The PDK used here is ASAP7 with modified .lib files: the timing, capacitance and power values were changed, while the .lef, .gds and wire RC files are unchanged. All results below are for the modified .lib, and differ from what the original PDK gives.

===== config.mk =====
export PLATFORM = asap7
export DESIGN_NAME = mem_arbiter_flat
export DESIGN_NICKNAME = d
export VERILOG_FILES = /design/src/rtl/mem_arb_pkg.sv /design/src/rtl/mem_arbiter_if.sv /design/src/rtl/mem_arb_pick.sv /design/src/rtl/mem_arbiter.sv /design/src/flat_wrapper.sv
export SDC_FILE = /design/constraint.sdc
export NUM_CORES = 1
export LEC_CHECK = 0
export BC_NLDM_LIB_FILES = /design/modified/asap7sc7p5t_AO_RVT_FF_nldm_211120.lib /design/modified/asap7sc7p5t_INVBUF_RVT_FF_nldm_220122.lib /design/modified/asap7sc7p5t_OA_RVT_FF_nldm_211120.lib /design/modified/asap7sc7p5t_SIMPLE_RVT_FF_nldm_211120.lib /design/modified/asap7sc7p5t_SEQ_RVT_FF_nldm_220123.lib
export BUFFER_PORTS_ARGS = -buffer_cell BUFx2_ASAP7_75t_R
export CAP_MARGIN = 40
export CORE_AREA = 2.5 2.5 27.2 27.4
export CORNER = BC
export DETAILED_ROUTE_END_ITERATION = 16
export DIE_AREA = 0 0 29.7 29.9
export PLACE_DENSITY_LB_ADDON = 0.25
export SYNTH_ARGS = -nofsm -noshare
export SYNTH_HDL_FRONTEND = slang
export SYNTH_SLANG_ARGS = --single-unit

===== constraint.sdc =====
# times in ps, capacitances in fF
create_clock -name clk -period 390 [get_ports clk]
set_clock_uncertainty 5 [all_clocks]
set_input_delay 58.5 -clock clk [delete_from_list [all_inputs] [get_ports clk]]
set_output_delay 58.5 -clock clk [all_outputs]
set_load 1 [all_outputs]

===== src/rtl/mem_arb_pkg.sv =====
// Shared types and default widths for the I/D-cache memory-bus arbiter.
package mem_arb_pkg;

    localparam int ADDR_W_DEF = 28;
    localparam int LINE_W_DEF = 128;

    typedef enum logic [1:0] {
        IDLE,
        BUSY_I,
        BUSY_D
    } state_t;

    typedef enum logic {
        PORT_I,
        PORT_D
    } port_sel_t;

endpackage


===== src/rtl/mem_arbiter_if.sv =====
// Cache-side request ports plus the shared line-wide memory bus.
// master = arbiter side, slave = caches/memory side.
interface mem_arbiter_if
    import mem_arb_pkg::*;
#(
    parameter int ADDR_W = ADDR_W_DEF,
    parameter int LINE_W = LINE_W_DEF
);
    logic              i_read;
    logic              i_write;
    logic [ADDR_W-1:0] i_addr;
    logic [LINE_W-1:0] i_wdata;
    logic [LINE_W-1:0] i_rdata;
    logic              i_ready;

    logic              d_read;
    logic              d_write;
    logic [ADDR_W-1:0] d_addr;
    logic [LINE_W-1:0] d_wdata;
    logic [LINE_W-1:0] d_rdata;
    logic              d_ready;

    logic              mem_read;
    logic              mem_write;
    logic [ADDR_W-1:0] mem_addr;
    logic [LINE_W-1:0] mem_wdata;
    logic [LINE_W-1:0] mem_rdata;
    logic              mem_ready;

    modport master (
        input  i_read, i_write, i_addr, i_wdata,
        output i_rdata, i_ready,
        input  d_read, d_write, d_addr, d_wdata,
        output d_rdata, d_ready,
        output mem_read, mem_write, mem_addr, mem_wdata,
        input  mem_rdata, mem_ready
    );

    modport slave (
        output i_read, i_write, i_addr, i_wdata,
        input  i_rdata, i_ready,
        output d_read, d_write, d_addr, d_wdata,
        input  d_rdata, d_ready,
        input  mem_read, mem_write, mem_addr, mem_wdata,
        output mem_rdata, mem_ready
    );

endinterface


===== src/rtl/mem_arb_pick.sv =====
// Combinational grant selector; MEM_ARB_ROUND_ROBIN_EN picks round-robin on ties,
// otherwise the D-cache always wins a tie. Zero latency, no state.
module mem_arb_pick
    import mem_arb_pkg::*;
(
    input  logic      req_i,
    input  logic      req_d,
`ifdef MEM_ARB_ROUND_ROBIN_EN
    input  port_sel_t last_grant,
`endif
    output port_sel_t sel
);

    always_comb begin
        sel = PORT_I;
        if (req_i && req_d) begin
`ifdef MEM_ARB_ROUND_ROBIN_EN
            sel = (last_grant == PORT_I) ? PORT_D : PORT_I;
`else
            sel = PORT_D;
`endif
        end else if (req_d) begin
            sel = PORT_D;
        end
    end

endmodule


===== src/rtl/mem_arbiter.sv =====
// Two-port I/D-cache arbiter onto one registered memory bus; grant to mem_* is 1 cycle,
// port ready follows mem_ready combinationally. Tie policy via MEM_ARB_ROUND_ROBIN_EN.
module mem_arbiter
    import mem_arb_pkg::*;
#(
    parameter int ADDR_W = ADDR_W_DEF,
    parameter int LINE_W = LINE_W_DEF
)(
    input  logic          clk,
    input  logic          rst,
    mem_arbiter_if.master bus
);

    state_t            r_state;
    state_t            w_next_state;
    logic              r_mem_read;
    logic              r_mem_write;
    logic [ADDR_W-1:0] r_mem_addr;
    logic [LINE_W-1:0] r_mem_wdata;

    logic              w_req_i;
    logic              w_req_d;
    logic              w_grant;
    logic              w_done;
    logic              w_i_ready;
    logic              w_d_ready;
    port_sel_t         w_sel;

    assign w_req_i = bus.i_read | bus.i_write;
    assign w_req_d = bus.d_read | bus.d_write;

`ifdef MEM_ARB_ROUND_ROBIN_EN
    port_sel_t r_last_grant;

    always_ff @(posedge clk or posedge rst) begin
        if (rst) begin
            r_last_grant <= PORT_I;
        end else if (w_grant) begin
            r_last_grant <= w_sel;
        end
    end

    mem_arb_pick u_pick (
        .req_i      (w_req_i),
        .req_d      (w_req_d),
        .last_grant (r_last_grant),
        .sel        (w_sel)
    );
`else
    mem_arb_pick u_pick (
        .req_i (w_req_i),
        .req_d (w_req_d),
        .sel   (w_sel)
    );
`endif

    always_ff @(posedge clk or posedge rst) begin
        if (rst) begin
            r_state <= IDLE;
        end else begin
            r_state <= w_next_state;
        end
    end

    // Requests are only looked at in IDLE; a dropped strobe during BUSY is ignored.
    always_comb begin
        w_next_state = r_state;
        w_grant      = 1'b0;
        w_done       = 1'b0;
        w_i_ready    = 1'b0;
        w_d_ready    = 1'b0;
        case (r_state)
            IDLE: begin
                if (w_req_i || w_req_d) begin
                    w_grant      = 1'b1;
                    w_next_state = (w_sel == PORT_D) ? BUSY_D : BUSY_I;
                end
            end
            BUSY_I: begin
                if (bus.mem_ready) begin
                    w_i_ready    = 1'b1;
                    w_done       = 1'b1;
                    w_next_state = IDLE;
                end
            end
            BUSY_D: begin
                if (bus.mem_ready) begin
                    w_d_ready    = 1'b1;
                    w_done       = 1'b1;
                    w_next_state = IDLE;
                end
            end
            default: w_next_state = IDLE;
        endcase
    end

    // Write wins over read when a port raises both strobes.
    always_ff @(posedge clk or posedge rst) begin
        if (rst) begin
            r_mem_read  <= 1'b0;
            r_mem_write <= 1'b0;
            r_mem_addr  <= '0;
            r_mem_wdata <= '0;
        end else if (w_grant) begin
            if (w_sel == PORT_D) begin
                r_mem_write <= bus.d_write;
                r_mem_read  <= bus.d_read & ~bus.d_write;
                r_mem_addr  <= bus.d_addr;
                r_mem_wdata <= bus.d_wdata;
            end else begin
                r_mem_write <= bus.i_write;
                r_mem_read  <= bus.i_read & ~bus.i_write;
                r_mem_addr  <= bus.i_addr;
                r_mem_wdata <= bus.i_wdata;
            end
        end else if (w_done) begin
            r_mem_read  <= 1'b0;
            r_mem_write <= 1'b0;
        end
    end

    assign bus.mem_read  = r_mem_read;
    assign bus.mem_write = r_mem_write;
    assign bus.mem_addr  = r_mem_addr;
    assign bus.mem_wdata = r_mem_wdata;
    assign bus.i_ready   = w_i_ready;
    assign bus.d_ready   = w_d_ready;
    assign bus.i_rdata   = bus.mem_rdata;
    assign bus.d_rdata   = bus.mem_rdata;

endmodule


===== src/flat_wrapper.sv =====
// flat-port wrapper written by rule: the top's interface ports become plain ports
module mem_arbiter_flat import mem_arb_pkg::*;
#(
    parameter int ADDR_W = ADDR_W_DEF,
    parameter int LINE_W = LINE_W_DEF
)
  (clk, rst, bus_i_read, bus_i_write, bus_i_addr, bus_i_wdata, bus_i_rdata, bus_i_ready, bus_d_read, bus_d_write, bus_d_addr, bus_d_wdata, bus_d_rdata, bus_d_ready, bus_mem_read, bus_mem_write, bus_mem_addr, bus_mem_wdata, bus_mem_rdata, bus_mem_ready);
  mem_arbiter_if #(.ADDR_W(ADDR_W), .LINE_W(LINE_W)) bus_i ();
  input  logic clk;
  input  logic rst;
  input wire logic [$bits(bus_i.i_read)-1:0] bus_i_read;
  input wire logic [$bits(bus_i.i_write)-1:0] bus_i_write;
  input wire logic [$bits(bus_i.i_addr)-1:0] bus_i_addr;
  input wire logic [$bits(bus_i.i_wdata)-1:0] bus_i_wdata;
  output wire logic [$bits(bus_i.i_rdata)-1:0] bus_i_rdata;
  output wire logic [$bits(bus_i.i_ready)-1:0] bus_i_ready;
  input wire logic [$bits(bus_i.d_read)-1:0] bus_d_read;
  input wire logic [$bits(bus_i.d_write)-1:0] bus_d_write;
  input wire logic [$bits(bus_i.d_addr)-1:0] bus_d_addr;
  input wire logic [$bits(bus_i.d_wdata)-1:0] bus_d_wdata;
  output wire logic [$bits(bus_i.d_rdata)-1:0] bus_d_rdata;
  output wire logic [$bits(bus_i.d_ready)-1:0] bus_d_ready;
  output wire logic [$bits(bus_i.mem_read)-1:0] bus_mem_read;
  output wire logic [$bits(bus_i.mem_write)-1:0] bus_mem_write;
  output wire logic [$bits(bus_i.mem_addr)-1:0] bus_mem_addr;
  output wire logic [$bits(bus_i.mem_wdata)-1:0] bus_mem_wdata;
  input wire logic [$bits(bus_i.mem_rdata)-1:0] bus_mem_rdata;
  input wire logic [$bits(bus_i.mem_ready)-1:0] bus_mem_ready;
  assign bus_i.i_read = bus_i_read;
  assign bus_i.i_write = bus_i_write;
  assign bus_i.i_addr = bus_i_addr;
  assign bus_i.i_wdata = bus_i_wdata;
  assign bus_i_rdata = bus_i.i_rdata;
  assign bus_i_ready = bus_i.i_ready;
  assign bus_i.d_read = bus_d_read;
  assign bus_i.d_write = bus_d_write;
  assign bus_i.d_addr = bus_d_addr;
  assign bus_i.d_wdata = bus_d_wdata;
  assign bus_d_rdata = bus_i.d_rdata;
  assign bus_d_ready = bus_i.d_ready;
  assign bus_mem_read = bus_i.mem_read;
  assign bus_mem_write = bus_i.mem_write;
  assign bus_mem_addr = bus_i.mem_addr;
  assign bus_mem_wdata = bus_i.mem_wdata;
  assign bus_i.mem_rdata = bus_mem_rdata;
  assign bus_i.mem_ready = bus_mem_ready;
  mem_arbiter #(.ADDR_W(ADDR_W), .LINE_W(LINE_W)) u_core (.clk(clk), .rst(rst), .bus(bus_i));
endmodule

===== asap7_excerpts/config.mk =====
# Some lines of asap7/config.mk
# The design's config.mk overrides what is set with ?=.
export DONT_USE_CELLS          = *x1p*_ASAP7* *xp*_ASAP7*
export DONT_USE_CELLS          += SDF* ICG*
export IO_PLACER_H             ?= M4
export IO_PLACER_V             ?= M5
export PLACE_DENSITY ?= 0.60
export MIN_ROUTING_LAYER       ?= M2
export MIN_CLK_ROUTING_LAYER   ?= M4
export MAX_ROUTING_LAYER       ?= M7

===== asap7_excerpts/tech.lef =====
# Some lines of asap7/lef/asap7_tech_1x_201209.lef
LAYER M1
  TYPE ROUTING ;
  DIRECTION VERTICAL ;
  PITCH 0.036 ;
  WIDTH 0.018 ;
END M1
LAYER M2
  TYPE ROUTING ;
  DIRECTION HORIZONTAL ;
  WIDTH 0.018 ;
  PITCH 0.045 0.036 ;
END M2
LAYER M3
  TYPE ROUTING ;
  DIRECTION VERTICAL ;
  PITCH 0.036 ;
  WIDTH 0.018 ;
END M3
LAYER M4
  TYPE ROUTING ;
  DIRECTION HORIZONTAL ;
  PITCH 0.048 ;
  WIDTH 0.024 ;
END M4
LAYER M5
  TYPE ROUTING ;
  DIRECTION VERTICAL ;
  PITCH 0.048 ;
  WIDTH 0.024 ;
END M5
LAYER M6
  TYPE ROUTING ;
  DIRECTION HORIZONTAL ;
  PITCH 0.064 ;
  WIDTH 0.032 ;
END M6
LAYER M7
  TYPE ROUTING ;
  DIRECTION VERTICAL ;
  PITCH 0.064 ;
  WIDTH 0.032 ;
  TYPE ROUTING ;
  DIRECTION VERTICAL ;
END M7
# Some lines of asap7/lef/asap7sc7p5t_28_R_1x_220121a.lef
SITE asap7sc7p5t
  CLASS CORE ;
  SIZE 0.054 BY 0.270 ;
END asap7sc7p5t

===== asap7_excerpts/setRC.tcl =====
# Some lines of asap7/setRC.tcl
# Resistance in kohm and capacitance in fF, per um of wire. Final timing uses extracted values instead.
set_layer_rc -layer M2 -resistance 4.62311E-02 -capacitance 1.84542E-01
set_layer_rc -layer M3 -resistance 3.63251E-02 -capacitance 1.53955E-01
set_layer_rc -layer M4 -resistance 2.03083E-02 -capacitance 1.89434E-01
set_layer_rc -layer M5 -resistance 1.93005E-02 -capacitance 1.71593E-01
set_layer_rc -layer M6 -resistance 1.18619E-02 -capacitance 1.76146E-01
set_layer_rc -layer M7 -resistance 1.25311E-02 -capacitance 1.47030E-01
set_wire_rc -signal -resistance 3.23151E-02 -capacitance 1.73323E-01
set_wire_rc -clock -resistance 5.13971E-02 -capacitance 1.44549E-01

===== asap7_excerpts/modified/cells.lib =====
/* Modified .lib (not the original ASAP7 values) */
/* Excerpt of the modified library that the flow read. Cells: for some kinds of gate, the type with
   the most total area after synthesis (run 1). Some cells of the worst setup path after synthesis
   (run 1) are included. Some of that path's arcs have their delay table, with only the index points
   near the path's slews and loads. Further tables are examples, with their first few index points
   only. All files have the units and conditions of the first. Everything else is left out. */
/* /design/modified/asap7sc7p5t_AO_RVT_FF_nldm_211120.lib (modified) */
library (asap7sc7p5t_AO_RVT_FF_nldm_211120) {
  delay_model : table_lookup;
  capacitive_load_unit (1,ff);
  leakage_power_unit : "1pW";
  time_unit : "1ps";
  voltage_unit : "1V";
  nom_voltage : 0.77;
  lu_table_template (delay_template_7x7_x1) {
    variable_1 : input_net_transition;
    variable_2 : total_output_net_capacitance;
  }
  cell (AO21x1_ASAP7_75t_R) {
    area : 0.08748;
    leakage_power () {
      value : 52.4897;
    }
    pin (Y) {
      direction : output;
      function : "(A1 * A2) + (B)";
      timing () {
        related_pin : "A1";
        timing_sense : positive_unate;
        timing_type : combinational;
        cell_rise (delay_template_7x7_x1) {
          index_1 ("5, 10, 20");
          index_2 ("0.72, 1.44");
          values ( \
            "15.2588, 18.0737", \
            "16.3453, 19.1648", \
            "18.1442, 21.0153" \
          );
        }
      }
    }
    pin (A1) {
      direction : input;
      capacitance : 0.644808;
    }
    pin (A2) {
      direction : input;
      capacitance : 0.65954;
    }
    pin (B) {
      direction : input;
      capacitance : 0.659842;
    }
  }
}
/* /design/modified/asap7sc7p5t_INVBUF_RVT_FF_nldm_220122.lib (modified) */
library (asap7sc7p5t_INVBUF_RVT_FF_nldm_211120) {
  lu_table_template (delay_template_7x7_x1) {
    variable_1 : input_net_transition;
    variable_2 : total_output_net_capacitance;
  }
  power_lut_template (power_template_7x7_x1) {
    variable_1 : input_transition_time;
    variable_2 : total_output_net_capacitance;
  }
  cell (BUFx2_ASAP7_75t_R) {
    area : 0.0729;
    leakage_power () {
      value : 35.6612;
    }
    pin (Y) {
      direction : output;
      function : "A";
      internal_power () {
        related_pin : "A";
        rise_power (power_template_7x7_x1) {
          index_1 ("5, 10");
          index_2 ("1.44, 2.88, 5.76");
          values ( \
            "0.439349, 0.459399, 0.480679", \
            "0.426198, 0.443656, 0.463915" \
          );
        }
      }
    }
    pin (A) {
      direction : input;
      capacitance : 0.54819;
    }
  }
  cell (BUFx3_ASAP7_75t_R) {
    area : 0.08748;
    pin (Y) {
      direction : output;
      function : "A";
      timing () {
        related_pin : "A";
        timing_sense : positive_unate;
        timing_type : combinational;
        cell_rise (delay_template_7x7_x1) {
          index_1 ("10, 20");
          index_2 ("2.88, 5.76, 11.52");
          values ( \
            "11.5265, 13.7782, 17.9178", \
            "13.6461, 15.9076, 20.0136" \
          );
        }
        cell_fall (delay_template_7x7_x1) {
          index_1 ("5, 10");
          index_2 ("1.44, 2.88, 5.76");
          values ( \
            "9.49673, 10.7528, 12.8716", \
            "10.7556, 12.0126, 14.1261" \
          );
        }
      }
    }
    pin (A) {
      direction : input;
      capacitance : 0.658837;
    }
  }
  cell (BUFx4f_ASAP7_75t_R) {
    area : 0.11664;
    pin (Y) {
      direction : output;
      function : "A";
      timing () {
        related_pin : "A";
        timing_sense : positive_unate;
        timing_type : combinational;
        cell_rise (delay_template_7x7_x1) {
          index_1 ("10, 20, 40");
          index_2 ("2.88, 5.76");
          values ( \
            "10.8231, 12.6134", \
            "12.8805, 14.6757", \
            "15.6298, 17.4836" \
          );
        }
      }
    }
    pin (A) {
      direction : input;
      capacitance : 1.03545;
    }
  }
  cell (BUFx6f_ASAP7_75t_R) {
    area : 0.1458;
    pin (Y) {
      direction : output;
      function : "A";
      timing () {
        related_pin : "A";
        timing_sense : positive_unate;
        timing_type : combinational;
        cell_fall (delay_template_7x7_x1) {
          index_1 ("5, 10");
          index_2 ("5.76, 11.52");
          values ( \
            "10.3685, 12.5063", \
            "11.6876, 13.8411" \
          );
        }
      }
    }
    pin (A) {
      direction : input;
      capacitance : 1.2665;
    }
  }
  cell (INVx1_ASAP7_75t_R) {
    area : 0.04374;
    leakage_power () {
      value : 23.1575;
    }
    pin (Y) {
      direction : output;
      function : "!A";
      timing () {
        related_pin : "A";
        timing_sense : negative_unate;
        timing_type : combinational;
        cell_rise (delay_template_7x7_x1) {
          index_1 ("5, 10, 20");
          index_2 ("0.72, 1.44");
          values ( \
            "4.89066, 6.75026", \
            "6.28242, 8.33379", \
            "8.25202, 10.9769" \
          );
        }
      }
    }
    pin (A) {
      direction : input;
      capacitance : 0.676879;
    }
  }
}
/* /design/modified/asap7sc7p5t_OA_RVT_FF_nldm_211120.lib (modified) */
library (asap7sc7p5t_OA_RVT_FF_nldm_211120) {
  lu_table_template (delay_template_7x7_x1) {
    variable_1 : input_net_transition;
    variable_2 : total_output_net_capacitance;
  }
  power_lut_template (power_template_7x7_x1) {
    variable_1 : input_transition_time;
    variable_2 : total_output_net_capacitance;
  }
  cell (OA21x2_ASAP7_75t_R) {
    area : 0.10206;
    leakage_power () {
      value : 66.3001;
    }
    pin (Y) {
      direction : output;
      function : "(A1 * B) + (A2 * B)";
      timing () {
        related_pin : "A1";
        timing_sense : positive_unate;
        timing_type : combinational;
        cell_rise (delay_template_7x7_x1) {
          index_1 ("5, 10");
          index_2 ("1.44, 2.88, 5.76");
          values ( \
            "10.8883, 12.65, 15.6676", \
            "11.9057, 13.6678, 16.6831" \
          );
        }
      }
      internal_power () {
        related_pin : "B";
        when : "(!A1 * A2)";
        rise_power (power_template_7x7_x1) {
          index_1 ("5, 10");
          index_2 ("1.44, 2.88");
          values ( \
            "0.327228, 0.342371", \
            "0.318336, 0.332475" \
          );
        }
      }
    }
    pin (A1) {
      direction : input;
      capacitance : 0.550338;
    }
    pin (A2) {
      direction : input;
      capacitance : 0.577156;
    }
    pin (B) {
      direction : input;
      capacitance : 0.566326;
    }
  }
}
/* /design/modified/asap7sc7p5t_SIMPLE_RVT_FF_nldm_211120.lib (modified) */
library (asap7sc7p5t_SIMPLE_RVT_FF_nldm_250407) {
  lu_table_template (delay_template_7x7) {
    variable_1 : input_net_transition;
    variable_2 : total_output_net_capacitance;
  }
  cell (AND3x1_ASAP7_75t_R) {
    area : 0.08748;
    cell_leakage_power : 44.4928;
    leakage_power () {
      value : 44.4928;
    }
    pin (Y) {
      direction : output;
      function : "(A * B * C)";
      timing () {
        related_pin : "A";
        timing_sense : positive_unate;
        timing_type : combinational;
        cell_rise (delay_template_7x7) {
          index_1 ("5, 10");
          index_2 ("0.72, 1.44, 2.88");
          values ( \
            "11.8655, 13.7939, 17.0868", \
            "12.8114, 14.7291, 18.0169" \
          );
        }
      }
    }
    pin (A) {
      direction : input;
      capacitance : 0.685988;
    }
    pin (B) {
      direction : input;
      capacitance : 0.643069;
    }
    pin (C) {
      direction : input;
      capacitance : 0.677688;
    }
  }
  cell (NAND2x2_ASAP7_75t_R) {
    area : 0.1458;
    cell_leakage_power : 96.391;
    leakage_power () {
      value : 96.391;
    }
    pin (Y) {
      direction : output;
      function : "(!A) + (!B)";
      timing () {
        related_pin : "B";
        timing_sense : negative_unate;
        timing_type : combinational;
        cell_rise (delay_template_7x7) {
          index_1 ("5, 10");
          index_2 ("2.88, 5.76, 11.52");
          values ( \
            "10.722, 15.79, 25.6131", \
            "12.7532, 17.8454, 27.734" \
          );
        }
      }
    }
    pin (A) {
      direction : input;
      capacitance : 2.14107;
    }
    pin (B) {
      direction : input;
      capacitance : 2.2662;
    }
  }
  cell (NOR2x1_ASAP7_75t_R) {
    area : 0.08748;
    cell_leakage_power : 25.6888;
    leakage_power () {
      value : 25.6888;
    }
    pin (Y) {
      direction : output;
      function : "(!A * !B)";
      timing () {
        related_pin : "A";
        timing_sense : negative_unate;
        timing_type : combinational;
        cell_rise (delay_template_7x7) {
          index_1 ("5, 10");
          index_2 ("0.72, 1.44");
          values ( \
            "5.35426, 6.84497", \
            "6.316, 7.85429" \
          );
        }
      }
    }
    pin (A) {
      direction : input;
      capacitance : 0.882446;
    }
    pin (B) {
      direction : input;
      capacitance : 0.894394;
    }
  }
  cell (OR3x1_ASAP7_75t_R) {
    area : 0.08748;
    cell_leakage_power : 56.7892;
    leakage_power () {
      value : 56.7892;
    }
    pin (Y) {
      direction : output;
      function : "(A) + (B) + (C)";
    }
    pin (A) {
      direction : input;
      capacitance : 0.692917;
    }
    pin (B) {
      direction : input;
      capacitance : 0.649978;
    }
    pin (C) {
      direction : input;
      capacitance : 0.685044;
    }
  }
  cell (OR4x1_ASAP7_75t_R) {
    area : 0.10206;
    pin (Y) {
      direction : output;
      function : "(A) + (B) + (C) + (D)";
      timing () {
        related_pin : "D";
        timing_sense : positive_unate;
        timing_type : combinational;
        cell_fall (delay_template_7x7) {
          index_1 ("5, 10");
          index_2 ("0.72, 1.44, 2.88");
          values ( \
            "16.8151, 18.7144, 21.821", \
            "17.3398, 19.2377, 22.341" \
          );
        }
      }
    }
    pin (A) {
      direction : input;
      capacitance : 0.696346;
    }
    pin (B) {
      direction : input;
      capacitance : 0.650464;
    }
    pin (C) {
      direction : input;
      capacitance : 0.649074;
    }
    pin (D) {
      direction : input;
      capacitance : 0.66827;
    }
  }
  cell (TIEHIx1_ASAP7_75t_R) {
    area : 0.04374;
    cell_leakage_power : 0.475665;
    leakage_power () {
      value : 0.475665;
    }
    pin (H) {
      direction : output;
      function : "1";
    }
  }
  cell (XOR2x2_ASAP7_75t_R) {
    area : 0.16038;
    cell_leakage_power : 113.558;
    leakage_power () {
      value : 113.558;
    }
    pin (Y) {
      direction : output;
      function : "(A * !B) + (!A * B)";
      timing () {
        related_pin : "A";
        timing_sense : non_unate;
        timing_type : combinational;
        cell_rise (delay_template_7x7) {
          index_1 ("5, 10, 20");
          index_2 ("1.44, 2.88");
          values ( \
            "19.7156, 21.9221", \
            "20.9679, 23.178", \
            "23.1459, 25.3578" \
          );
        }
      }
    }
    pin (A) {
      direction : input;
      capacitance : 0.836494;
    }
    pin (B) {
      direction : input;
      capacitance : 0.908662;
    }
  }
}
/* /design/modified/asap7sc7p5t_SEQ_RVT_FF_nldm_220123.lib (modified) */
library (asap7sc7p5t_SEQ_RVT_FF_nldm_220123) {
  lu_table_template (delay_template_7x7) {
    variable_1 : input_net_transition;
    variable_2 : total_output_net_capacitance;
  }
  power_lut_template (passive_power_template_7x1) {
    variable_1 : input_transition_time;
  }
  cell (DFFASRHQNx1_ASAP7_75t_R) {
    area : 0.37908;
    leakage_power () {
      value : 102.962;
    }
    pin (QN) {
      direction : output;
      function : "IQN";
      timing () {
        related_pin : "CLK";
        timing_sense : non_unate;
        timing_type : rising_edge;
        cell_rise (delay_template_7x7) {
          index_1 ("5, 10");
          index_2 ("0.72, 1.44");
          values ( \
            "28.4468, 31.1664", \
            "29.6134, 32.3408" \
          );
        }
      }
    }
    pin (CLK) {
      direction : input;
      capacitance : 0.417616;
      internal_power () {
        when : "(!D * !RESETN * !SETN * !QN)";
        rise_power (passive_power_template_7x1) {
          index_1 ("5, 10");
          values ( \
            "0.364605, 0.359329" \
          );
        }
      }
    }
    pin (D) {
      direction : input;
      capacitance : 0.517446;
    }
    pin (RESETN) {
      direction : input;
      capacitance : 0.666414;
    }
    pin (SETN) {
      direction : input;
      capacitance : 0.966502;
    }
    ff (IQN,IQNN) {
      clear : "!SETN";
      clocked_on : "CLK";
      next_state : "!D";
      preset : "!RESETN";
    }
  }
}

Results with the modified .lib:
### Word level (Yosys, flattened, before mapping)

Index checks and enable logic that the tools add are counted.

| word-level totals | value |
|---|---|
| logic and storage cells | 40 |
| bits of input ports | 447 |
| flip-flop bits (word level) | 160 |
| output and inout bits | 416 |

| operators by class | value |
|---|---|
| bitwise gates (word level) | 6 |
| equality and inequality tests | 4 |
| reduce and logical (&&, ||, !) cells | 6 |
| muxes and demuxes | 19 |

Operators by type and width:

| kind | number |
|---|---|
| two-way mux 128 bit | 1 |
| two-way mux 28 bit | 1 |
| two-way mux 1 bit | 13 |
| two-way mux 2 bit | 3 |
| inequality test 2 x 1 -> 1 bit (second input constant) | 2 |
| case mux 2 bit (2 select lines) | 1 |
| bitwise AND 1 bit | 2 |
| == test 2 x 1 -> 1 bit (second input constant) | 1 |
| == test 2 bit (second input constant) | 1 |
| zero test 2 bit | 1 |
| inverter 1 bit | 2 |
| bitwise OR 1 bit | 2 |
| AND reduction 2 bit | 1 |
| nonzero test 2 bit | 1 |
| OR reduction 2 bit | 1 |
| logical AND 1 bit | 1 |
| logical OR 1 bit | 1 |

### Logic depth before layout (Yosys ltp)

Gate-level depths: netlist (run 1).

| logic depth | value |
|---|---|
| word-level depth | 6 |
| mapped depth | 7 |
| gate-level depth less buffers | 3 |

### Cells and area by module

Synthesis (run 1) repeated with hierarchy kept, for this count alone.

| unflattened totals | value |
|---|---|
| cell total of the unflattened synthesis | 1301 |
| area total of the unflattened synthesis | 152.857 um2 |

Modules (own cells, without submodules):

| module | instances | cells an instance | area each (um2) | seq. area each (um2) |
|---|---|---|---|---|
| mem_arbiter | 1 | 1300 | 152.784 | 60.653 |
| mem_arb_pick | 1 | 1 | 0.073 | 0.000 |

### Worst setup path after synthesis (run 1)

No wires, ideal clock.

| timing | value |
|---|---|
| path kind | in2reg |
| start | input port bus_d_write |
| end | register u_core.r_mem_addr[0], in the netlist u_core.bus.mem_addr[0] |
| library setup time | 11.1 ps |
| stages | 7 |
| arrival time | 150.8 ps |
| path slack | 223.1 ps |
| path buffers | 4 |
| required time | 373.9 ps |
| path through | BUFx3 -> OR4x1 -> BUFx6f -> NAND2x2 -> BUFx3 -> BUFx4f -> OA21x2 |

| on the way | value |
|---|---|
| longest elaborated chain between the ends | 4 |
| elaborated cells on any way between the ends | 8 |
| those cells by class | mux: 5; bitwise: 1; reduce/logical: 2 |

Ends and longest elaborated chain:

| what | RTL line | RTL |
|---|---|---|
| start, declared | flat_wrapper.sv:18 | `input wire logic [$bits(bus_i.d_write)-1:0] bus_d_write;` |
| bitwise OR 1 bit * | mem_arbiter.sv:30 | `assign w_req_d = bus.d_read \| bus.d_write;` |
| two-way mux 1 bit (tied with other cells) | mem_arb_pick.sv:22 | `end else if (req_d) begin` |
| two-way mux 1 bit (on tied branches) | mem_arb_pick.sv:16, mem_arbiter.sv:74 |  |
| two-way mux 28 bit / two-way mux 1 bit (equally long branches) | mem_arbiter.sv:105, mem_arbiter.sv:72 |  |
| end signal, assigned | mem_arbiter.sv:108 | `r_mem_addr <= bus.d_addr;` |
| end signal, assigned | mem_arbiter.sv:113 | `r_mem_addr <= bus.i_addr;` |
| end, declared | mem_arbiter.sv:18 | `logic [ADDR_W-1:0] r_mem_addr;` |

Every way passes the cells marked *; elsewhere a longest branch is shown, timed or not.
A chain may end at the register's enable or synchronous reset.

### Worst setup path in the final report (run 1)

| timing | value |
|---|---|
| start | input port bus_d_read |
| end | register u_core.r_mem_wdata[45], in the netlist u_core.bus.mem_wdata[45] |

| on the way | value |
|---|---|
| longest elaborated chain between the ends | 4 |
| elaborated cells on any way between the ends | 8 |
| those cells by class | mux: 5; bitwise: 1; reduce/logical: 2 |

Ends and longest elaborated chain:

| what | RTL line | RTL |
|---|---|---|
| start, declared | flat_wrapper.sv:17 | `input wire logic [$bits(bus_i.d_read)-1:0] bus_d_read;` |
| bitwise OR 1 bit * | mem_arbiter.sv:30 |  |
| two-way mux 1 bit (tied with other cells) | mem_arb_pick.sv:22 |  |
| two-way mux 1 bit (on tied branches) | mem_arb_pick.sv:16, mem_arbiter.sv:74 |  |
| two-way mux 128 bit / two-way mux 1 bit (equally long branches) | mem_arbiter.sv:105, mem_arbiter.sv:72 |  |
| end signal, assigned | mem_arbiter.sv:109 | `r_mem_wdata <= bus.d_wdata;` |
| end signal, assigned | mem_arbiter.sv:114 | `r_mem_wdata <= bus.i_wdata;` |
| end, declared | mem_arbiter.sv:19 | `logic [LINE_W-1:0] r_mem_wdata;` |

Marked as above.

### The excerpt's cells in the synthesized netlist (run 1)

Instances and area:

| cell | number | area of all instances (um2) |
|---|---|---|
| DFFASRHQNx1 | 160 | 60.653 |
| OA21x2 | 312 | 31.843 |
| BUFx2 | 330 | 24.057 |
| AO21x1 | 159 | 13.909 |
| OR3x1 | 156 | 13.647 |
| INVx1 | 163 | 7.130 |
| BUFx6f | 14 | 2.041 |
| BUFx3 | 15 | 1.312 |
| BUFx4f | 3 | 0.350 |
| AND3x1 | 2 | 0.175 |
| XOR2x2 | 1 | 0.160 |
| NAND2x2 | 1 | 0.146 |
| OR4x1 | 1 | 0.102 |
| NOR2x1 | 1 | 0.087 |
| TIEHIx1 | 1 | 0.044 |
| types not in the excerpt (8) | 9 | 1.108 |
| total | 1328 | 156.764 |

### Slew, load and delay along the worst setup path after synthesis (run 1)

No wires, ideal clock.

| start of the path | value |
|---|---|
| path kind | in2reg |
| input arrival | 58.5 ps |

Arcs:

| cell | arc | edges | slew at the input (ps) | fanout | load capacitance (fF) | arc delay (ps) |
|---|---|---|---|---|---|---|
| BUFx3 | A->Y | fall->fall | 0.0 | 6 | 3.75 | 10.1 |
| OR4x1 | D->Y | fall->fall | 7.5 | 1 | 1.26 | 18.5 |
| BUFx6f | A->Y | fall->fall | 8.4 | 7 | 6.98 | 11.7 |
| NAND2x2 | B->Y | fall->rise | 7.3 | 4 | 3.02 | 11.9 |
| BUFx3 | A->Y | rise->rise | 18.2 | 10 | 6.91 | 16.4 |
| BUFx4f | A->Y | rise->rise | 13.3 | 10 | 5.43 | 13.1 |
| OA21x2 | A1->Y | rise->rise | 8.9 | 1 | 0.52 | 10.6 |

| at the end point | value |
|---|---|
| arrival time | 150.8 ps |
| required time | 373.9 ps |
| path slack | 223.1 ps |

Results with the modified .lib:
==> flow_summary.toml, run 1 <==
[synth]
synth_cells = 1328
syn-mean-instance-area_um2 = 0.118
synth_xor_area_share_pct = 0.102
ys_ff_latch = 160
yosysUniqueCellTypes = 23
synth_warnings = 1
synth-simple-area-share_pct = 9.29
ys_seq_area_share_pct = 38.7
synth_area_um2 = 157
synth_compound_gate_area_share_pct = 29.6
yosys.area_share.adder_pct = 0
synth_comb_area_leader = "compound AO/OA/AOI/OAI gates"

[power]
pwr-share-comb_pct = 48.5
p_clk_share_pct = 23.8
p_seq_share_pct = 27.7
switching_share_pct = 23.1
power_per_cell_area_nw_per_um2 = 25700
p_int_uw = 3690
peakVddDrop_mv = 6.37
netSwitchingPower_uw = 1110
p_leak_uw = 0.0524

[status]
status = "finished, final reports clean"

[placement]
dpl_cell_area_um2 = 179
place.gp.congestion = 0.548
dp_hpwl_um = 4330
io_buffers = 478

[layout]
final_cell_mix = "BUFx2 (481), OA21x2 (312), INVx1 (162), DFFASRHQNx1 (160), TIEHIx1 (160)"
syn2layout_area_growth_pct = 18.9
diodes = 0
final_area_um2 = 186
layout-drive-gt1-share_pct = 51.6
nNetsFinal = 2093
final_util_pct = 30.8
final_common_cell = "BUFx2"

[sta]
max_freq_mhz = 3830
period_share_pct = 66.9
drv_slew = 0
setup_viol = 0
totalNegativeSetupSlack_ps = 0
slew_headroom_pct = 9.57
worst_slew_pin_slew_ps = 289
hold_violations = 0
fin_crit_ps = 261
rsz0062_at_grt = "false"

[drt]
m3_length_um = 2100
avgRoutedWirePerCell_um = 3.00
drc_errors = 0
drt-initial-drc-count = 285
routed_wl_um = 5520
wl_m2_um = 1910
ant_nets = 0
m4_length_um = 845
drt_pass1_iterations = 4
vias = 12700
vias_per_cell = 6.90

[setup_path]
path_class = "input port to flip-flop"
r2r_cells = 4
worst_ep_required_time_ps = 426
critPathLaunchType = "input port"
critPathMaxStageDelay_ps = 53
r2r_end = "u_core.bus.mem_wdata[43]"
critical_path.cell_chain = "BUFx2 -> OR4x2 -> BUFx6f -> AO21x1 -> OA21x2"
r2r_start = "u_core.r_state[1]"
path_delay_family = "compound AO/OA/AOI/OAI gates"
endpoint_kind = "flip-flop"
r2r_setup_slack_ps = 143
crit_buf_inv = 2
crit_arrival_ps = 297
path_max_fanout = 56
cpMaxStageDelayCell = "OR4x2"

[global_routing]
grt_max_degree = 99
grt_usage_pct = 7.15
grt_pass1_vias = 11600
gr-total-overflow = 0
grt_pass1_wl_um = 7730

[floorplanning]
core_area_um2 = 605
die-area_um2 = 888
start_util_pct = 25.9
rows = 91
die_y_um = 29.9
die_x_um = 29.7
pin_count = 863

[clock_network]
cts_inserted_buffers = 17
cts-root-buf = "BUFx8"
holdBufCountCts = 0
cts_max_path_buffers = 2
clk_latency_ps = 56
path_clk_slew_ps = 9
cts_resized = 0
cts_sinks = 160
cts_tree = "built"
h-tree-depth = 4
postCtsSetupBuffers = 0

[hold_path]
min_path_type = "input port to asynchronous set/reset pin"

[job]
maxCapViolCount = 0
per-layer routing:
layer,global-route usage [%],up-vias,share of wire (%)
M1,-,4586,-
M2,14.0,6521,35
M3,11.4,883,38
M4,5.60,470,15
M5,3.67,227,9.2
M6,1.93,10,2.9
M7,0,-,0
synth_stat cells, drive strengths merged:
library cell / instances / area (µm²)
AND2: 2 / 0.233
AND3: 2 / 0.175
AO21: 159 / 13.9
AO221: 1 / 0.146
AOI221: 1 / 0.204
BUF: 362 / 27.8
DFFASRHQN: 160 / 60.7
INV: 163 / 7.13
NAND2: 2 / 0.233
NOR2: 1 / 0.0875
OA21: 312 / 31.8
OA211: 2 / 0.233
OAI21: 1 / 0.117
OR2: 1 / 0.0875
OR3: 156 / 13.6
OR4: 1 / 0.102
TIEHI: 1 / 0.0437
XOR2: 1 / 0.160
kinds of logic after synthesis:
| group | count (synthesis) |
|---|---|
| compound gates | 476 |
| xor+xnor | 1 |
| buf+inv | 525 |
| flops | 160 |
| other cells | 1 |
| simple gates | 165 |
sequential cells by signal (all words and copies together), names as in the netlist:
signal / flops
u_core.bus.mem_addr: 28
u_core.bus.mem_read: 1
u_core.bus.mem_wdata: 128
u_core.bus.mem_write: 1
u_core.r_state: 2
worst register-to-register path, stage delays in order (launching register included):
cell	delay, ps
DFFASRHQNx1	45
AND2x4	34
NAND2x2	57
BUFx6f	21
OA21x2	63
power by group through the flow:
stage | Combinational (µW) | Clock (µW) | Sequential, µW
after floorplan | 1620 | 0 | 1340
after global placement | 2350 | 0 | 1340
after detailed placement | 2350 | 0 | 1340
after CTS | 2360 | 1150 | 1330
after global routing | 2440 | 1190 | 1340
final | 2330 | 1140 | 1330
through the flow:
step,instances,hold slack [ps],setup slack (ps),total power (µW)
2_1_floorplan,1487,37.3,84.7,2960
3_3_place_gp,1806,40.2,109,3690
3_5_place_dp,1808,40.0,110,3690
4_1_cts,1839,11.7,152,4840
5_1_grt,1840,1.18,127,4960
6_report,1840,5.39,129,4800
how the worst max path moves through the flow:
stage | from | to | cells past startpoint
2_1_floorplan | rst | u_core.bus.mem_addr[0] | 1
3_3_place_gp | bus_d_read | u_core.bus.mem_wdata[17] | 5
3_5_place_dp | bus_d_read | u_core.bus.mem_wdata[41] | 5
4_1_cts | u_core.r_state[1] | u_core.bus.mem_wdata[13] | 4
5_1_grt | u_core.r_state[1] | u_core.bus.mem_wdata[43] | 4
6_report | bus_d_read | u_core.bus.mem_wdata[45] | 5
cell type report:
cell class	count	area [µm²]
Inverter	163	7.16
Timing Repair Buffer	502	38.2
Tie cell	160	7.00
Clock buffer	22	6.14
Sequential cell	160	60.7
Fill cell	2909	419
Clock inverter	9	0.656
Multi-Input combinational cell	642	61.3
Tap cell	182	5.31
No activity file was read; power rests on OpenSTA's default activity.
==> run 2: changes to the inputs <==
==> constraint.sdc (replaced) <==
# times in ps, capacitances in fF
create_clock -name clk -period 239 [get_ports clk]
set_clock_uncertainty 5 [all_clocks]
set_input_delay 35.85 -clock clk [delete_from_list [all_inputs] [get_ports clk]]
set_output_delay 35.85 -clock clk [all_outputs]
set_load 1 [all_outputs]
Results with the modified .lib:
==> run 2 against run 1 <==
Effect of this change: global-route usage is 0.31 points higher; power is 66% higher; largest cell class unchanged; flip-flop and latch count stayed put; via count is 5.6% higher.
==> flow_summary.toml, run 2 (same netlist as run 1, synthesis figures left out) <==
[floorplanning]
die_x_um = 29.7
die_y_um = 29.9
rows = 91
die-area_um2 = 888
pin_count = 863
core_area_um2 = 605
start_util_pct = 25.9

[drt]
drt-initial-drc-count = 326
vias_per_cell = 6.80
drc_errors = 0
ant_nets = 0
avgRoutedWirePerCell_um = 2.93
m3_length_um = 2240
drt_pass1_iterations = 6
m4_length_um = 887
vias = 13400
routed_wl_um = 5780
wl_m2_um = 1940

[setup_path]
crit_buf_inv = 1
cpMaxStageDelayCell = "DFFASRHQNx1"
critical_path.cell_chain = "AND2x4 -> NAND2x2 -> BUFx3 -> OA21x2"
r2r_setup_slack_ps = 50
endpoint_kind = "flip-flop"
crit_arrival_ps = 217
worst_ep_required_time_ps = 266
critPathLaunchType = "flip-flop"
r2r_start = "u_core.r_state[1]"
path_delay_family = "simple AND/OR/NAND/NOR gates"
path_depth = 4
path_max_fanout = 34
critPathMaxStageDelay_ps = 45
path_class = "flip-flop to flip-flop"
r2r_end = "u_core.bus.mem_wdata[21]"
r2r_cells = 4

[global_routing]
grt_pass1_vias = 12200
gr-total-overflow = 0
grt_max_degree = 83
grt_usage_pct = 7.47
grt_pass1_wl_um = 8040

[placement]
placed_cells = 1827
place.gp.congestion = 0.543
io_buffers = 478
dp_hpwl_um = 4570

[power]
switching_share_pct = 23.3
p_leak_uw = 0.0550
netSwitchingPower_uw = 1860
power_per_cell_area_nw_per_um2 = 40600
p_seq_share_pct = 27.2
pwr-share-comb_pct = 49.1
p_int_uw = 6110
p_clk_share_pct = 23.7
peakVddDrop_mv = 10.6

[hold_path]
holdPathStages = 3
hold_end = "u_core.bus.mem_wdata[41]"
min_path_type = "input port to flip-flop"
worstHoldStart = "bus_d_wdata[41]"

[layout]
largest_reg_flops = 128
final_cells = 1973
final_common_cell = "BUFx2"
final_cell_mix = "BUFx2 (594), OA21x2 (312), INVx1 (162), DFFASRHQNx1 (160), TIEHIx1 (160)"
final_util_pct = 32.4
diodes = 0
syn2layout_area_growth_pct = 25.1
n_fill_cell = 2924
nNetsFinal = 2225
layout-drive-gt1-share_pct = 55.2

[sta]
totalNegativeSetupSlack_ps = 0
hold_violations = 0
drv_slew = 0
hold_ws_ps = 4.10
setup_viol = 0
period_share_pct = 79.2
max_freq_mhz = 5280
rsz0062_at_grt = "false"
fin_crit_ps = 189
slew_headroom_pct = 20.5
worst_slew_pin_slew_ps = 254

[status]
status = "finished, final reports clean"

[clock_network]
cts_resized = 0
h-tree-depth = 4
cts-root-buf = "BUFx8"
cts_inserted_buffers = 17
cts_tree = "built"
path_clk_slew_ps = 9
cts_max_path_buffers = 2
clk_latency_ps = 48
cts_sinks = 160

[job]
maxCapViolCount = 0
run 2: worst max-delay path by stage:
stage                            from                         to  slack (ps)
detailed placement        bus_d_write  u_core.bus.mem_wdata[107]          45
global route        u_core.r_state[1]   u_core.bus.mem_wdata[21]          41
finish              u_core.r_state[1]   u_core.bus.mem_wdata[21]          50
global placement          bus_d_write   u_core.bus.mem_wdata[16]          46
CTS                 u_core.r_state[1]   u_core.bus.mem_wdata[18]          55
floorplan                         rst     u_core.bus.mem_addr[0]          81
run 2: worst min-delay path, cell delays in order:
cell and delay (ps):
BUFx2 8, OA21x2 11, OA21x2 10
run 2: timing repair:
action | CTS | global route
setup buffers | 0 | 0
endpoints found under the hold margin | 112 | 1
hold buffers | 112 | 1
run 2: area by class of cell:
type	count	area, µm²	share of cell area, %
clock buffer	23	6.25	3.19
clock inverter	9	0.773	0.394
inverter	163	7.16	3.65
multi-input combinational	642	61.3	31.2
sequential	160	60.7	30.9
tap	182	5.31	2.71
tie	160	7.00	3.57
timing repair buffer	634	47.7	24.3
run 2: through the flow:
stage               area (µm²)  setup WS (ps)  power, µW
floorplan                  164           81.0       4820
detailed placement         180           44.9       6070
global route               196           41.0       8230
global placement           180           46.0       6060
finish                     196           49.6       7970
CTS                        196           54.6       8060
run 2: power groups by stage:
stage | combinational [µW] | clock (µW) | sequential [µW]
finish | 3910 | 1890 | 2170
CTS | 3970 | 1930 | 2170
global route | 4090 | 1950 | 2190
global placement | 3880 | 0 | 2190
floorplan | 2650 | 0 | 2180
detailed placement | 3880 | 0 | 2190
run 2: per-layer routing:
metal,track usage [%],up-vias
M7,0,-
M6,2.05,4
M5,3.99,220
M4,5.87,458
M3,12.1,880
M2,14.2,6998
M1,-,4851
==> run 3: changes to the inputs <==
==> constraint.sdc (replaced) <==
# times in ps, capacitances in fF
create_clock -name clk -period 163 [get_ports clk]
set_clock_uncertainty 5 [all_clocks]
set_input_delay 24.45 -clock clk [delete_from_list [all_inputs] [get_ports clk]]
set_output_delay 24.45 -clock clk [all_outputs]
set_load 1 [all_outputs]
Results with the modified .lib:
==> run 3 against run 2 <==
Effect of this change: worst setup slack worse by 44 ps; cell area up 13%; via count up 12%; count of clock-buffer cells in the layout down 1; core utilization up 4.3 points; first-iteration DRC count down 2.8%; critical path depth unchanged; hold slack worse by 1.3 ps; sequential share of layout area down 3.7 points.
==> flow_summary.toml, run 3 (same netlist as run 1, synthesis figures left out) <==
[status]
status = "finished, final reports clean"

[global_routing]
grt_usage_pct = 7.77
gr-total-overflow = 0
grt_pass1_wl_um = 8470
grt_pass1_vias = 13700
grt_max_degree = 57

[layout]
layout-drive-gt1-share_pct = 62.3
final_cells = 2307
final_area_um2 = 222
largest_reg_flops = 128
nNetsFinal = 2560
final_cell_mix = "BUFx2 (897), OA21x2 (312), INVx1 (160), DFFASRHQNx1 (160), TIEHIx1 (160)"
final_common_cell = "BUFx2"
diodes = 0
syn2layout_area_growth_pct = 41.8

[setup_path]
r2r_setup_slack_ps = 7
cpMaxStageDelayCell = "DFFASRHQNx1"
endpoint_kind = "primary output"
critPathLaunchType = "flip-flop"
worst_ep_required_time_ps = 134
path_max_fanout = 5
crit_arrival_ps = 128
critPathMaxStageDelay_ps = 34
critical_path.cell_chain = "BUFx3 -> INVx2 -> AND3x1 -> BUFx2"
r2r_start = "u_core.r_state[0]"
crit_buf_inv = 3
r2r_cells = 6
path_class = "flip-flop to primary output"
path_delay_family = "flip-flops"
r2r_end = "u_core.bus.mem_wdata[120]"

[floorplanning]
die_y_um = 29.9
start_util_pct = 25.9
die_x_um = 29.7
core_area_um2 = 605
die-area_um2 = 888
pin_count = 863
rows = 91

[sta]
drv_slew = 0
slew_headroom_pct = 41.6
hold_violations = 0
totalNegativeSetupSlack_ps = 0
worst_slack_ps = 5.65
max_freq_mhz = 6360
fin_crit_ps = 157
period_share_pct = 96.5
setup_viol = 0
worst_slew_pin_slew_ps = 187
rsz0062_at_grt = "true"

[drt]
ant_nets = 0
drt-initial-drc-count = 317
avgRoutedWirePerCell_um = 2.59
vias_per_cell = 6.50
drc_errors = 0
vias = 15000
drt_pass1_iterations = 4
routed_wl_um = 5980

[placement]
placed_cells = 1854
dp_hpwl_um = 4720
place.gp.congestion = 0.549
place_ws_ps = 10.9
io_buffers = 478
dpl_cell_area_um2 = 184

[power]
power_per_cell_area_nw_per_um2 = 55800
p_leak_uw = 0.0623
peakVddDrop_mv = 15.5

[hold_path]
hold_end = "u_core.bus.mem_wdata[29]"
worstHoldStart = "bus_i_wdata[29]"
min_path_type = "input port to flip-flop"
holdPathStages = 4

[clock_network]
clk_latency_ps = 50
h-tree-depth = 4
cts_max_path_buffers = 2
path_clk_slew_ps = 8
cts_tree = "built"
cts-root-buf = "BUFx8"
cts_sinks = 160
cts_inserted_buffers = 17

[job]
maxCapViolCount = 0
==> run 3: through the flow <==
step / utilization [%] / hold WS (ps) / power (µW)
after floorplan: - / 29.1 / 7070
after global placement: 30.4 / 31.3 / 9060
after detailed placement: 30.4 / 31.2 / 9070
after CTS: 36.2 / -10.3 / 12500
after global routing: 36.7 / -0.127 / 12800
final: 36.7 / 2.83 / 12400
==> run 3: area by class of cell <==
type / instances / area, µm²
Tie cell: 160 / 7.00
Clock buffer: 22 / 6.68
Timing Repair Buffer: 969 / 73.5
Sequential cell: 160 / 60.7
Inverter: 163 / 7.19
Fill cell: 3008 / 383
Clock inverter: 9 / 0.714
Tap cell: 182 / 5.31
Multi-Input combinational cell: 642 / 61.3
==> run 3: report_power, final <==
group	switching, µW	total, µW	internal, µW
clock network	627	2950	2320
registers	218	3170	2950
logic	1940	6280	4350
==> run 3: worst max-delay path by stage <==
| stage | startpoint | to | slack, ps | cells past startpoint |
|---|---|---|---|---|
| finish | u_core.r_state[1] | bus_d_ready | 6 | 4 |
| global route | u_core.r_state[0] | u_core.bus.mem_addr[11] | -1 | 6 |
| global placement | bus_d_read | u_core.bus.mem_addr[23] | 12 | 7 |
| CTS | u_core.r_state[1] | bus_d_ready | 0.4 | 4 |
| detailed placement | bus_d_write | u_core.bus.mem_wdata[4] | 11 | 6 |
| floorplan | rst | u_core.bus.mem_addr[0] | 16 | 1 |
==> run 3: repair_timing <==
action | CTS | global route
hold buffers | 379 | 40
pin swaps | 0 | 10
setup buffers | 1 | 2
endpoints found under the setup margin | 1 | 61
hold endpoints to repair | 168 | 34
gates cloned | 0 | 0
gates resized for setup | 0 | 8
==> run 3: worst min-delay path, delay by kind of cell <==
kind	cells	cell delay, ps
simple gates	1	11
compound gates	2	18
buf+inv	1	8
==> run 3: layer usage <==
layer / vias up / wire, µm / GRT usage (%)
M6: 10 / 164 / 2.05
M5: 229 / 524 / 3.88
M2: 7699 / 2020 / 15.1
M7: - / 1 / 0
M3: 1066 / 2400 / 13.3
M4: 481 / 873 / 5.26
M1: 5520 / - / -
